===== config.mk =====
export PLATFORM = ihp-sg13g2
export DESIGN_NAME = my_trap_csr_unit
export DESIGN_NICKNAME = d
export VERILOG_FILES = /design/src/rtl/my_trap_csr_unit.sv
export SDC_FILE = /design/constraint.sdc
export NUM_CORES = 1
export LEC_CHECK = 0
export BUFFER_PORTS_ARGS = -buffer_cell sg13g2_buf_2
export CAP_MARGIN = 20
export CORE_AREA = 18 18 152 155
export DETAILED_ROUTE_END_ITERATION = 8
export DIE_AREA = 0 0 170 173
export PLACE_DENSITY = 0.78
export SETUP_SLACK_MARGIN = 0.1
export SLEW_MARGIN = 30
export SYNTH_ARGS = -nofsm -noshare
export SYNTH_HDL_FRONTEND = slang
export SYNTH_SLANG_ARGS = --single-unit

===== constraint.sdc =====
create_clock -name clk_i -period 2.35 [get_ports clk_i]
set_clock_uncertainty 0.15 [all_clocks]
set_input_delay 0.5875 -clock clk_i [delete_from_list [all_inputs] [get_ports clk_i]]
set_output_delay 0.5875 -clock clk_i [all_outputs]
set_load 0.01 [all_outputs]

===== src/rtl/my_trap_csr_unit.sv =====
// Machine-mode CSR file (mstatus/misa/mtvec/mepc/mcause) and trap responder for the RV32I core.
// Optional external-interrupt trapping is enabled by defining MY_TRAP_EXT_IRQ_EN.
//
// state | meaning
// IDLE  | normal operation, CSR accesses and new requests accepted
// TRAP  | redirect fetch to the trap vector
// MRET  | redirect fetch to mepc
// WFI   | pipeline held until irq_ext
module my_trap_csr_unit #(
  parameter logic [31:0] RESET_MTVEC = 32'h0000_0000,
  parameter logic [31:0] MISA_VALUE  = 32'h4000_0100
) (
  input  logic        clk_i,
  input  logic        rst_i,
  input  logic [1:0]  csr_op_i,
  input  logic [11:0] csr_addr_i,
  input  logic [31:0] csr_wdata_i,
  output logic [31:0] csr_rdata_o,
  output logic        csr_illegal_o,
  input  logic        exc_valid_i,
  input  logic [4:0]  exc_cause_i,
  input  logic [31:0] exc_pc_i,
  input  logic        mret_valid_i,
  input  logic        wfi_valid_i,
  input  logic        irq_ext_i,
  output logic        stall_o,
  output logic        redirect_valid_o,
  output logic [31:0] redirect_pc_o
);

  localparam logic [11:0] ADDR_MSTATUS = 12'h300;
  localparam logic [11:0] ADDR_MISA    = 12'h301;
  localparam logic [11:0] ADDR_MTVEC   = 12'h305;
  localparam logic [11:0] ADDR_MEPC    = 12'h341;
  localparam logic [11:0] ADDR_MCAUSE  = 12'h342;

  localparam logic [1:0] OP_NONE = 2'b00;
  localparam logic [1:0] OP_RW   = 2'b01;
  localparam logic [1:0] OP_RS   = 2'b10;
  localparam logic [1:0] OP_RC   = 2'b11;

  localparam logic [4:0] IRQ_EXT_CODE = 5'd11;

  typedef enum logic [1:0] {
    S_IDLE = 2'b00,
    S_TRAP = 2'b01,
    S_MRET = 2'b10,
    S_WFI  = 2'b11
  } state_t;

  state_t      state_q, state_d;
  logic        mie_q, mie_d;
  logic        mpie_q, mpie_d;
  logic [31:0] mtvec_q, mtvec_d;
  logic [31:0] mepc_q, mepc_d;
  logic        mcause_irq_q, mcause_irq_d;
  logic [4:0]  mcause_code_q, mcause_code_d;

  logic [31:0] mstatus_view;
  logic [31:0] mcause_view;
  logic [31:0] csr_new;
  logic        csr_impl;
  logic        csr_we;
  logic        irq_take;
  logic        wfi_irq_trap;

  // MPP is hardwired to machine mode
  assign mstatus_view = {19'b0, 2'b11, 3'b0, mpie_q, 3'b0, mie_q, 3'b0};
  assign mcause_view  = {mcause_irq_q, 26'b0, mcause_code_q};

  always_comb begin
    csr_impl    = 1'b1;
    csr_rdata_o = 32'h0;
    case (csr_addr_i)
      ADDR_MSTATUS: csr_rdata_o = mstatus_view;
      ADDR_MISA:    csr_rdata_o = MISA_VALUE;
      ADDR_MTVEC:   csr_rdata_o = mtvec_q;
      ADDR_MEPC:    csr_rdata_o = mepc_q;
      ADDR_MCAUSE:  csr_rdata_o = mcause_view;
      default:      csr_impl    = 1'b0;
    endcase
  end

  assign csr_illegal_o = (csr_op_i != OP_NONE) && !csr_impl;

  always_comb begin
    csr_new = csr_rdata_o;
    case (csr_op_i)
      OP_RW:   csr_new = csr_wdata_i;
      OP_RS:   csr_new = csr_rdata_o | csr_wdata_i;
      OP_RC:   csr_new = csr_rdata_o & ~csr_wdata_i;
      default: csr_new = csr_rdata_o;
    endcase
  end

`ifdef MY_TRAP_EXT_IRQ_EN
  assign irq_take     = (state_q == S_IDLE) && irq_ext_i && mie_q &&
                        !exc_valid_i && !mret_valid_i && !wfi_valid_i;
  assign wfi_irq_trap = (state_q == S_WFI) && irq_ext_i && mie_q;
`else
  assign irq_take     = 1'b0;
  assign wfi_irq_trap = 1'b0;
`endif

  // An instruction that traps (exception or interrupt) must not commit its CSR write
  assign csr_we = (state_q == S_IDLE) && !exc_valid_i && !irq_take &&
                  (csr_op_i != OP_NONE) && !csr_illegal_o;

  always_comb begin
    state_d          = state_q;
    mie_d            = mie_q;
    mpie_d           = mpie_q;
    mtvec_d          = mtvec_q;
    mepc_d           = mepc_q;
    mcause_irq_d     = mcause_irq_q;
    mcause_code_d    = mcause_code_q;
    stall_o          = 1'b0;
    redirect_valid_o = 1'b0;
    redirect_pc_o    = 32'h0;

    case (state_q)
      S_IDLE: begin
        if (csr_we) begin
          case (csr_addr_i)
            ADDR_MSTATUS: begin
              mie_d  = csr_new[3];
              mpie_d = csr_new[7];
            end
            ADDR_MTVEC:  mtvec_d = csr_new & ~32'h3;
            ADDR_MEPC:   mepc_d  = csr_new & ~32'h3;
            ADDR_MCAUSE: begin
              mcause_irq_d  = csr_new[31];
              mcause_code_d = csr_new[4:0];
            end
            default: ;
          endcase
        end

        if (exc_valid_i) begin
          stall_o       = 1'b1;
          mepc_d        = exc_pc_i & ~32'h3;
          mcause_irq_d  = 1'b0;
          mcause_code_d = exc_cause_i;
          mpie_d        = mie_q;
          mie_d         = 1'b0;
          state_d       = S_TRAP;
        end else if (mret_valid_i) begin
          stall_o = 1'b1;
          mie_d   = mpie_q;
          mpie_d  = 1'b1;
          state_d = S_MRET;
        end else if (wfi_valid_i) begin
          stall_o = 1'b1;
          state_d = S_WFI;
        end else if (irq_take) begin
          stall_o       = 1'b1;
          mepc_d        = exc_pc_i & ~32'h3;
          mcause_irq_d  = 1'b1;
          mcause_code_d = IRQ_EXT_CODE;
          mpie_d        = mie_q;
          mie_d         = 1'b0;
          state_d       = S_TRAP;
        end
      end

      S_TRAP: begin
        stall_o          = 1'b1;
        redirect_valid_o = 1'b1;
        redirect_pc_o    = mtvec_q & ~32'h3;
        state_d          = S_IDLE;
      end

      S_MRET: begin
        stall_o          = 1'b1;
        redirect_valid_o = 1'b1;
        redirect_pc_o    = mepc_q;
        state_d          = S_IDLE;
      end

      S_WFI: begin
        stall_o = 1'b1;
        // Wake is level-sensitive and independent of MIE; trapping on wake needs MIE
        if (wfi_irq_trap) begin
          mepc_d        = exc_pc_i & ~32'h3;
          mcause_irq_d  = 1'b1;
          mcause_code_d = IRQ_EXT_CODE;
          mpie_d        = mie_q;
          mie_d         = 1'b0;
          state_d       = S_TRAP;
        end else if (irq_ext_i) begin
          state_d = S_IDLE;
        end
      end

      default: state_d = S_IDLE;
    endcase
  end

  always_ff @(posedge clk_i or posedge rst_i) begin
    if (rst_i) begin
      state_q       <= S_IDLE;
      mie_q         <= 1'b0;
      mpie_q        <= 1'b0;
      mtvec_q       <= RESET_MTVEC & ~32'h3;
      mepc_q        <= 32'h0;
      mcause_irq_q  <= 1'b0;
      mcause_code_q <= 5'h0;
    end else begin
      state_q       <= state_d;
      mie_q         <= mie_d;
      mpie_q        <= mpie_d;
      mtvec_q       <= mtvec_d;
      mepc_q        <= mepc_d;
      mcause_irq_q  <= mcause_irq_d;
      mcause_code_q <= mcause_code_d;
    end
  end

endmodule


==> results_dict.tcl, run 1 <==
set metrics [dict create \
    synth_cells 726 \
    end_kind "primary output" \
    numPortBuffers 151 \
    synth_top_area_share_pct 35.6 \
    netlist_top_cells_count "83 x inv_1, 72 x o21ai_1, 70 x dfrbpq_1" \
    htreeDepth 4 \
    die_y_um 173 \
    slew_violations 0 \
    peakVddDrop_uv 7000 \
    nFillCells 982 \
    synth_top_flop_cell "dfrbpq_1" \
    cp.arrival_ps 1460 \
    multi_input_area_sq_um 4950 \
    die_area_sq_um 29400 \
    clock_latency_ps 340 \
    track_usage_pct 12.1 \
    drv_fanout 1 \
    root_buffer "buf_4" \
    die_x_um 170 \
    p_leak_nw 474 \
    fin_crit_sh_pct 93.6 \
    ys_seq_area_share_pct 35.6 \
    cts.path.max_buffers 2 \
    ios 156 \
    grt_pass1_wl_um 40900 \
    ff2ff_path_depth 7 \
    core_sq_um 18200 \
    rsz0062_at_grt "yes" \
    hold_viol 0 \
    clk_pin_slew_worst_paths_ps 30 \
    finalSetupTns_ps 0 \
    setup-violations-final 0 \
    start_kind "input port" \
    area_growth_pct 20.0 \
    clkSinkCount 70 \
    fin_total_pwr_mw 4.07 \
    drt_iter0_markers 592 \
    cp-startpoint "csr_addr_i[4]" \
    tightest_slew_ps 375 \
    yosysMostFrequentCell "inv_1" \
    synth_area_leaders "dfrbpq_1 36%, o21ai_1 6.8%, a21oi_1 6.4%" \
    worstPathMaxFanout 8 \
    relSlewSlack_pct 85.0 \
    synth.avg_cell_area_sq_um 13.3 \
    status "finished with violations" \
    cts_tree "built" \
    synthesis.area_sq_um 9640 \
    endpoint "csr_rdata_o[4]" \
    maxCapViolCount 0 \
    place_congestion 0.576 \
    dp.final_hpwl_um 21400 \
    num_vias 6249 \
    hold_class "reg -> reg" \
    synth_cell_types 34 \
    detail-route-antenna-nets 0 \
    wl_metal3_um 11100 \
    fin_hold_ws_ps 139 \
    drive_above_1_share_pct 22.7 \
    start_util_pct 53.1 \
    r2r_setup_slack_ps 680 \
    violations "fanout limit" \
    regToRegEndpoint "mtvec_q[25]$_DFFE_PP0P_" \
    max_freq_mhz 454 \
    layout.nets 1025 \
    r2r_start "state_q[1]$_DFFE_PP0P_" \
    period_needed_ps 2200 \
    critPathRequiredTime_ps 1610 \
    p_per_area_nw_per_um2 352 \
    grt_antenna_before_repair 0 \
    viasPerCell 6.62 \
    metal4_length_um 2180 \
    finish.utilization_pct 63.7 \
    routedWlPerCell_um 28.2 \
    first_pass_iters 5 \
    row_count 36 \
    yosysWarnings 1 \
    wl_metal2_um 13200 \
    synth-seq-cells 70 \
    first_global_vias 6048 \
    grt_max_degree 17 \
    num_antenna_cells 0 \
    hold_start "mcause_irq_q$_DFFE_PP0P_" \
    synth_top_area_cell "dfrbpq_1" \
    grt-ovfl-total 0 \
    tap_cells 0 \
    critPathKind "in -> out" \
    drc 0 \
    regArea_sq_um 3430 \
    totalWireLength_um 26700 \
    cts_buffers 17 \
]
[registers in the layout, summed over array words and instances (netlist names)]
register	count
state_q	2
mpie_q	1
mie_q	1
mtvec_q	30
mcause_code_q	5
mepc_q	30
mcause_irq_q	1
[timing repair]
action                                 4_1_cts  5_1_grt
endpoints found under the hold margin        0        0
resized for setup                            4       14
pin swaps                                    0        2
hold buffers                                 0        0
setup endpoints to repair                   22       38
setup buffers                                2        2
[cell families after synthesis]
logic type	after synthesis	synth area share, %
buf+inv	151	13.4
mux	3	0.565
flops	70	35.6
compound gates	222	23.4
simple gates	269	25.4
other cells	1	0.0753
xor+xnor	10	1.51
[critical path: stages]
cell,delay [ps]
buf_2,70
nor3_2,110
nand4_1,140
buf_4,130
buf_2,130
a21oi_1,160
buf_2,140
[layer usage]
layer   global-route usage (%)  share of wire [%]
Metal2                    31.3                 50
Metal4                   0.894                8.2
Metal3                    17.6                 42
Metal5                       0               0.38
[cell type report]
type                            instances  area share, %
Timing Repair Buffer                  258           19.7
Inverter                               83           3.90
Clock buffer                           17           3.39
Clock inverter                         10          0.470
Tie cell                                2          0.125
Sequential cell                        70           29.6
Multi-Input combinational cell        504           42.7
[placed cells by master (no fill, tap or decap), types with 3 or more instances in the layout]
cell type,count
a22oi_1,38
and2_1,30
nand2b_1,5
nand3b_1,7
mux2_1,3
dfrbpq_1,70
nand3_1,54
nand4_1,3
buf_1,78
buf_8,20
or2_1,4
nor2_1,17
buf_4,6
nor4_1,42
a21oi_1,67
nor2b_2,7
a21o_1,34
nor3_2,4
nor2b_1,4
inv_1,93
nand2_1,60
a221oi_1,8
buf_2,171
o21ai_1,72
nor3_1,26
xnor2_1,9
[report_power, final]
group / total (mW) / internal (mW) / switching, mW
logic: 1.03 / 0.431 / 0.602
clock network: 0.873 / 0.526 / 0.346
registers: 2.16 / 2.00 / 0.162
total: 4.07 / 2.96 / 1.11
[how the worst min path moves through the flow]
stage,depth (start not counted),to
after floorplan,2,mcause_code_q[3]$_DFFE_PP0P_
final,2,mcause_irq_q$_DFFE_PP0P_
after global placement,2,mcause_irq_q$_DFFE_PP0P_
after CTS,2,mcause_irq_q$_DFFE_PP0P_
after global routing,2,mcause_irq_q$_DFFE_PP0P_
after detailed placement,2,mcause_irq_q$_DFFE_PP0P_
[metrics by stage]
step / area [sq um] / setup WS, ps / cells
final: 11600 / 149 / 944
after global routing: 11600 / 88.3 / 944
after CTS: 11500 / 110 / 942
after detailed placement: 11000 / 41.2 / 913
after global placement: 11000 / 54.2 / 913
after floorplan: 9650 / 184 / 727
No activity file was read; power rests on OpenSTA's default activity.
==> inputs of run 2 (changes only) <==
Settings changed: CELL_PAD_IN_SITES_DETAIL_PLACEMENT set to 0, CELL_PAD_IN_SITES_GLOBAL_PLACEMENT set to 1, CORE_AREA 18 18 152 155 to 18 18 173 176, DIE_AREA 0 0 170 173 to 0 0 191 194.
==> run 2 against run 1 <==
The flow still finishes with violations (fanout limit). Total power rose by 15%. Design area rose by 4.1%. Via count fell by 4.4%. Non-clock buffer count rose by 5. Sequential share of layout area fell by 1.2 points. Critical path depth rose by 1. Core utilization fell by 13 points. Cell count rose by 0.53%.
==> results_dict.tcl, run 2 (same netlist as run 1, synthesis figures left out) <==
set metrics [dict create \
    die_area_sq_um 37100 \
    numPortBuffers 151 \
    row_count 41 \
    num_vias 5975 \
    ios 156 \
    peakVddDrop_uv 17800 \
    clkSinkCount 70 \
    gr-usage-metal3_pct 15.4 \
    regToRegEndpoint "mtvec_q[20]$_DFFE_PP0P_" \
    p_int_mw 3.48 \
    routedWlPerCell_um 29.8 \
    start_kind "input port" \
    tightest_slew_ps 343 \
    dpl.cell_count 913 \
    grt_use_metal4_pct 0.971 \
    grt_antenna_before_repair 0 \
    grt_pass1_wl_um 42100 \
    ctsHoldBuffers 0 \
    regArea_sq_um 3430 \
    pre_cts_slack_ps 40.4 \
    start_util_pct 40.3 \
    first_global_vias 6034 \
    htreeDepth 4 \
    ff2ff_path_depth 7 \
    fin_crit_sh_pct 94.1 \
    core_sq_um 24000 \
    track_usage_pct 10.1 \
    mostFrequentLayoutCells "165 x buf_2, 93 x inv_1, 81 x buf_1" \
    clkPwrFrac_pct 31.4 \
    area_growth_pct 24.9 \
    tap_cells 0 \
    dp.final_hpwl_um 22600 \
    multi_input_area_sq_um 4950 \
    finalSetupTns_ps 0 \
    fin_area_sq_um 12000 \
    rsz0062_at_grt "yes" \
    grt-ovfl-total 0 \
    cts_tree "built" \
    swShare_pct 25.8 \
    place_congestion 0.545 \
    pwr-share-comb_pct 22.5 \
    hold_class "reg -> reg" \
    cp-startpoint "csr_addr_i[4]" \
    r2r_start "state_q[0]$_DFFE_PP0P_" \
    layout.nets 1030 \
    end_kind "primary output" \
    grt_max_degree 17 \
    critPathKind "in -> out" \
    layout_commonest_cell "buf_2" \
    setup_ws_ps 138 \
    die_x_um 191 \
    root_buffer "buf_8" \
    seqPwrFrac_pct 46.1 \
    clock_latency_ps 300 \
    slew_violations 0 \
    p_sw_mw 1.21 \
    r2r_setup_slack_ps 700 \
    cp.arrival_ps 1470 \
    drive_above_1_share_pct 22.8 \
    grt_use_metal2_pct 25.4 \
    setup-violations-final 0 \
    p_leak_nw 804 \
    relSlewSlack_pct 86.3 \
    hold_viol 0 \
    totalWireLength_um 28300 \
    reg_top3 "mepc_q (30), mtvec_q (30), mcause_code_q (5)" \
    nFillCells 1496 \
    die_y_um 194 \
    clk_pin_slew_worst_paths_ps 30 \
    drv_fanout 1 \
    max_freq_mhz 452 \
    viasPerCell 6.30 \
    placed_cell_area_sq_um 11100 \
    cts_buffers 17 \
    cts.path.max_buffers 2 \
    drt_iter0_markers 310 \
    final_cells 949 \
    period_needed_ps 2210 \
    critPathRequiredTime_ps 1610 \
    status "finished with violations" \
    p_per_area_nw_per_um2 389 \
    num_antenna_cells 0 \
    detail-route-antenna-nets 0 \
    grt.busiest_layer "Metal2" \
    worstPathMaxFanout 8 \
    maxCapViolCount 0 \
    drc 0 \
    violations "fanout limit" \
    first_pass_iters 4 \
    endpoint "csr_rdata_o[14]" \
]
## run 2: changes by cell type in the layout (fill, tap and decap cells not counted), moves of 2 or more
| cell | before | now |
|---|---|---|
| a21oi_1 | 67 | 65 |
| buf_1 | 78 | 81 |
| a21oi_2 | 2 | 4 |
| buf_4 | 6 | 10 |
| buf_16 | 0 | 16 |
| buf_2 | 171 | 165 |
| buf_8 | 20 | 8 |
## run 2: cell type report
cell class / instances / share of cell area [%]
Multi-Input combinational cell: 504 / 41.1
Inverter: 83 / 3.75
Tie cell: 2 / 0.121
Clock buffer: 17 / 6.22
Sequential cell: 70 / 28.5
Clock inverter: 10 / 0.452
Timing Repair Buffer: 263 / 19.9
## run 2: worst min-delay path by stage
stage | from | end | slack [ps] | cells past startpoint
finish | mcause_code_q[3]$_DFFE_PP0P_ | mcause_code_q[3]$_DFFE_PP0P_ | 150 | 2
global route | mepc_q[18]$_DFFE_PP0P_ | mepc_q[18]$_DFFE_PP0P_ | 160 | 2
CTS | mcause_code_q[3]$_DFFE_PP0P_ | mcause_code_q[3]$_DFFE_PP0P_ | 140 | 2
detailed placement | mcause_code_q[3]$_DFFE_PP0P_ | mcause_code_q[3]$_DFFE_PP0P_ | 140 | 2
global placement | mcause_irq_q$_DFFE_PP0P_ | mcause_irq_q$_DFFE_PP0P_ | 130 | 2
floorplan | mcause_code_q[3]$_DFFE_PP0P_ | mcause_code_q[3]$_DFFE_PP0P_ | 110 | 2
## run 2: metal layers
metal,routed length (um),share of wire (%)
Metal2,14500,51
Metal3,12000,42
Metal4,1690,6.0
Metal5,51,0.18
## run 2: what timing repair did
action | in CTS | in global routing
setup endpoints to repair | 15 | 33
pin swaps | 0 | 4
gates resized for setup | 8 | 18
setup buffers | 0 | 9
## run 2: power groups by stage
stage	Clock (mW)	Sequential, mW	Combinational (mW)
after floorplan	0	2.12	0.652
after global placement	0	2.16	1.03
after global routing	1.53	2.19	1.17
final	1.47	2.16	1.05
after CTS	1.49	2.16	1.05
after detailed placement	0	2.17	1.05
## run 2: metrics by stage
stage	util, %	hold slack [ps]	power (mW)
global route	50.3	159	4.89
finish	50.3	145	4.69
CTS	49.7	145	4.70
floorplan	-	111	2.77
global placement	46.2	125	3.19
detailed placement	46.2	137	3.22
## run 2: critical path: stages
cell and delay [ps]:
buf_2 60, nor3_2 110, nand4_1 140, buf_4 140, buf_2 130, a21o_1 150
inv_1 60, buf_2 90
==> inputs of run 3 (changes only) <==
Settings changed: ABC_AREA set to 1, CORE_AREA 18 18 173 176 to 18 18 170 173, DIE_AREA 0 0 191 194 to 0 0 188 191, GPL_TIMING_DRIVEN set to 0, PLACE_DENSITY 0.78 to 0.79.
==> run 3 against run 2 <==
The flow finishes with violations (fanout limit, setup timing). Maximum frequency down 15%. Design area is 18% higher. Synthesized cell count rose by 5.8%. Area after synthesis decreased by 5.5%. Non-clock buffer count is 134 higher. Register-to-register slack worse by 260 ps. Sequential cell count unchanged. Sequential share of layout area decreased by 4.3 points. Worst setup slack got worse by 380 ps. Sequential power hardly changed. First-iteration DRC count is 18% higher. Critical path type is now in -> reg. Highest routed layer unchanged.
==> results_dict.tcl, run 3 <==
set metrics [dict create \
    setup-violations-final 35 \
    finish.utilization_pct 61.8 \
    p_leak_nw 662 \
    htreeDepth 4 \
    crit_family "buffers and inverters" \
    synth_area_leaders "dfrbpq_1 38%, nand2_1 26%, o21ai_1 11%" \
    die_y_um 191 \
    row_count 40 \
    dp.final_hpwl_um 22500 \
    clk_pin_slew_worst_paths_ps 30 \
    fin_crit_sh_pct 110 \
    drv_fanout 1 \
    synth_cell_types 26 \
    tap_cells 0 \
    period_needed_ps 2590 \
    netlist_top_cells_count "322 x nand2_1, 108 x o21ai_1, 78 x inv_1" \
    tightest_slew_ps 265 \
    crit_path_top_delay_cell "nand4_1" \
    slew_violations 0 \
    area_growth_pct 55.5 \
    synthesis.area_sq_um 9120 \
    root_buffer "buf_8" \
    ios 156 \
    num_vias 6255 \
    critPathKind "in -> reg" \
    cts_buffers 17 \
    synth-seq-cells 70 \
    path_common_cell "buf_1" \
    wl_metal3_um 13400 \
    setup_ws_ps -245 \
    cts.path.max_buffers 2 \
    synth_top_area_share_pct 37.6 \
    cpPeakStageDelay_ps 130 \
    placed_cell_area_sq_um 10900 \
    ys_seq_area_share_pct 37.6 \
    start_kind "input port" \
    synth.avg_cell_area_sq_um 11.9 \
    viasPerCell 5.45 \
    clkSinkCount 70 \
    die_area_sq_um 35900 \
    hold_class "reg -> reg" \
    drt_iter0_markers 367 \
    first_global_vias 6092 \
    yosysMostFrequentCell "nand2_1" \
    grt_antenna_before_repair 0 \
    p_per_area_nw_per_um2 357 \
    grt_pass1_wl_um 42700 \
    fin_area_sq_um 14200 \
    routedWlPerCell_um 26.6 \
    grt-ovfl-total 0 \
    rsz0062_at_grt "yes" \
    detail-route-antenna-nets 0 \
    violations "fanout limit, setup timing" \
    ctsHoldBuffers 0 \
    die_x_um 188 \
    top_layer_used "Metal5" \
    numPortBuffers 149 \
    end_kind "flip-flop" \
    status "finished with violations" \
    cp.arrival_ps 2620 \
    start_util_pct 39.7 \
    synth_top_flop_cell "dfrbpq_1" \
    place_congestion 0.522 \
    track_usage_pct 10.7 \
    maxCapViolCount 0 \
    layout.nets 1229 \
    clock_latency_ps 300 \
    drive_above_1_share_pct 31.8 \
    metal4_length_um 1410 \
    wl_metal2_um 15700 \
    cts_tree "built" \
    synth_cells 768 \
    synth_top_area_cell "dfrbpq_1" \
    num_antenna_cells 0 \
    totalWireLength_um 30500 \
    layout_commonest_cell "nand2_1" \
    yosysWarnings 1 \
    critPathRequiredTime_ps 2370 \
    hold_viol 0 \
    reg_top3 "mepc_q (30), mtvec_q (30), mcause_code_q (5)" \
    grt_max_degree 17 \
    drc 0 \
    core_sq_um 22900 \
    peakVddDrop_uv 9930 \
    first_pass_iters 4 \
    max_freq_mhz 385 \
    worstPathMaxFanout 3 \
    relSlewSlack_pct 89.4 \
    pre_cts_slack_ps -496 \
    mostFrequentLayoutCells "251 x nand2_1, 181 x buf_1, 166 x buf_2" \
    path_buf_inv 20 \
]
==> run 3: cell count changes after synthesis, moves of 31 or more <==
cell / before / now
nor4_1: 42 / 0
nand3_1: 54 / 16
o21ai_1: 72 / 108
nand2_1: 60 / 322
and2_1: 31 / 0
a22oi_1: 38 / 0
a21o_1: 35 / 1
==> run 3: per-stage QoR <==
| step | power [mW] | cells | TNS, ps | hold slack [ps] |
|---|---|---|---|---|
| 6_report | 5.07 | 1148 | -2350 | 143 |
| 3_3_place_gp | 3.31 | 918 | -30030 | 126 |
| 5_1_grt | 5.28 | 1148 | -6130 | 164 |
| 4_1_cts | 4.88 | 1094 | -182 | 141 |
| 3_5_place_dp | 3.36 | 970 | -24660 | 132 |
| 2_1_floorplan | 2.77 | 769 | 0 | 115 |
==> run 3: final cells by class <==
type	count	area, sq um
multi-input combinational	572	4990
buffer	45	657
sequential	70	3430
timing repair buffer	352	3790
clock buffer	17	749
tie	2	14.5
inverter	80	492
fill	1287	8760
clock inverter	10	54.4
==> run 3: power by group <==
group	switching, mW	internal (mW)
registers	0.164	1.97
clock network	0.443	1.03
logic	0.785	0.675
==> run 3: cell families (layout without fill, tap and decap cells) <==
logic type	after synthesis	in the layout	share of synthesized area, %
flops	70	70	37.6
other cells	1	2	0.0796
buf+inv	125	504	11.3
simple gates	420	420	35.8
xor+xnor	1	1	0.159
compound gates	151	151	15.1
==> run 3: final timing paths <==
kind	from	endpoint	slack, ps	cells after the start
max	csr_addr_i[11]	mpie_q$_DFFE_PP0P_	-240	30
min	mcause_irq_q$_DFFE_PP0P_	mcause_irq_q$_DFFE_PP0P_	140	2
max reg2reg	state_q[0]$_DFFE_PP0P_	mtvec_q[2]$_DFFE_PP0P_	440	10
min reg2reg	mcause_irq_q$_DFFE_PP0P_	mcause_irq_q$_DFFE_PP0P_	140	2
max in group asynchronous	rst_i	mtvec_q[5]$_DFFE_PP0P_	1080	4
min in group asynchronous	rst_i	mtvec_q[4]$_DFFE_PP0P_	620	3
==> run 3: metal layers <==
metal	vias to the layer above	track usage, %
Metal4	6	0.365
Metal2	2824	26.3
Metal5	-	0
Metal1	3202	-
Metal3	223	17.2
==> run 3: worst reg2reg max path, stage by stage (launching register included) <==
cell and delay, ps:
dfrbpq_1 210, nor2_1 190, inv_1 150, nor2_1 120, inv_1 100, nor3_2 130, buf_4 130, buf_2 140
buf_2 130, buf_1 240, o21ai_1 100
==> run 3: timing repair <==
action,4_1_cts,5_1_grt
endpoints found under the setup margin,78,93
resized for setup,82,120
pin swaps,13,26
endpoints found under the hold margin,0,0
setup buffers,97,54
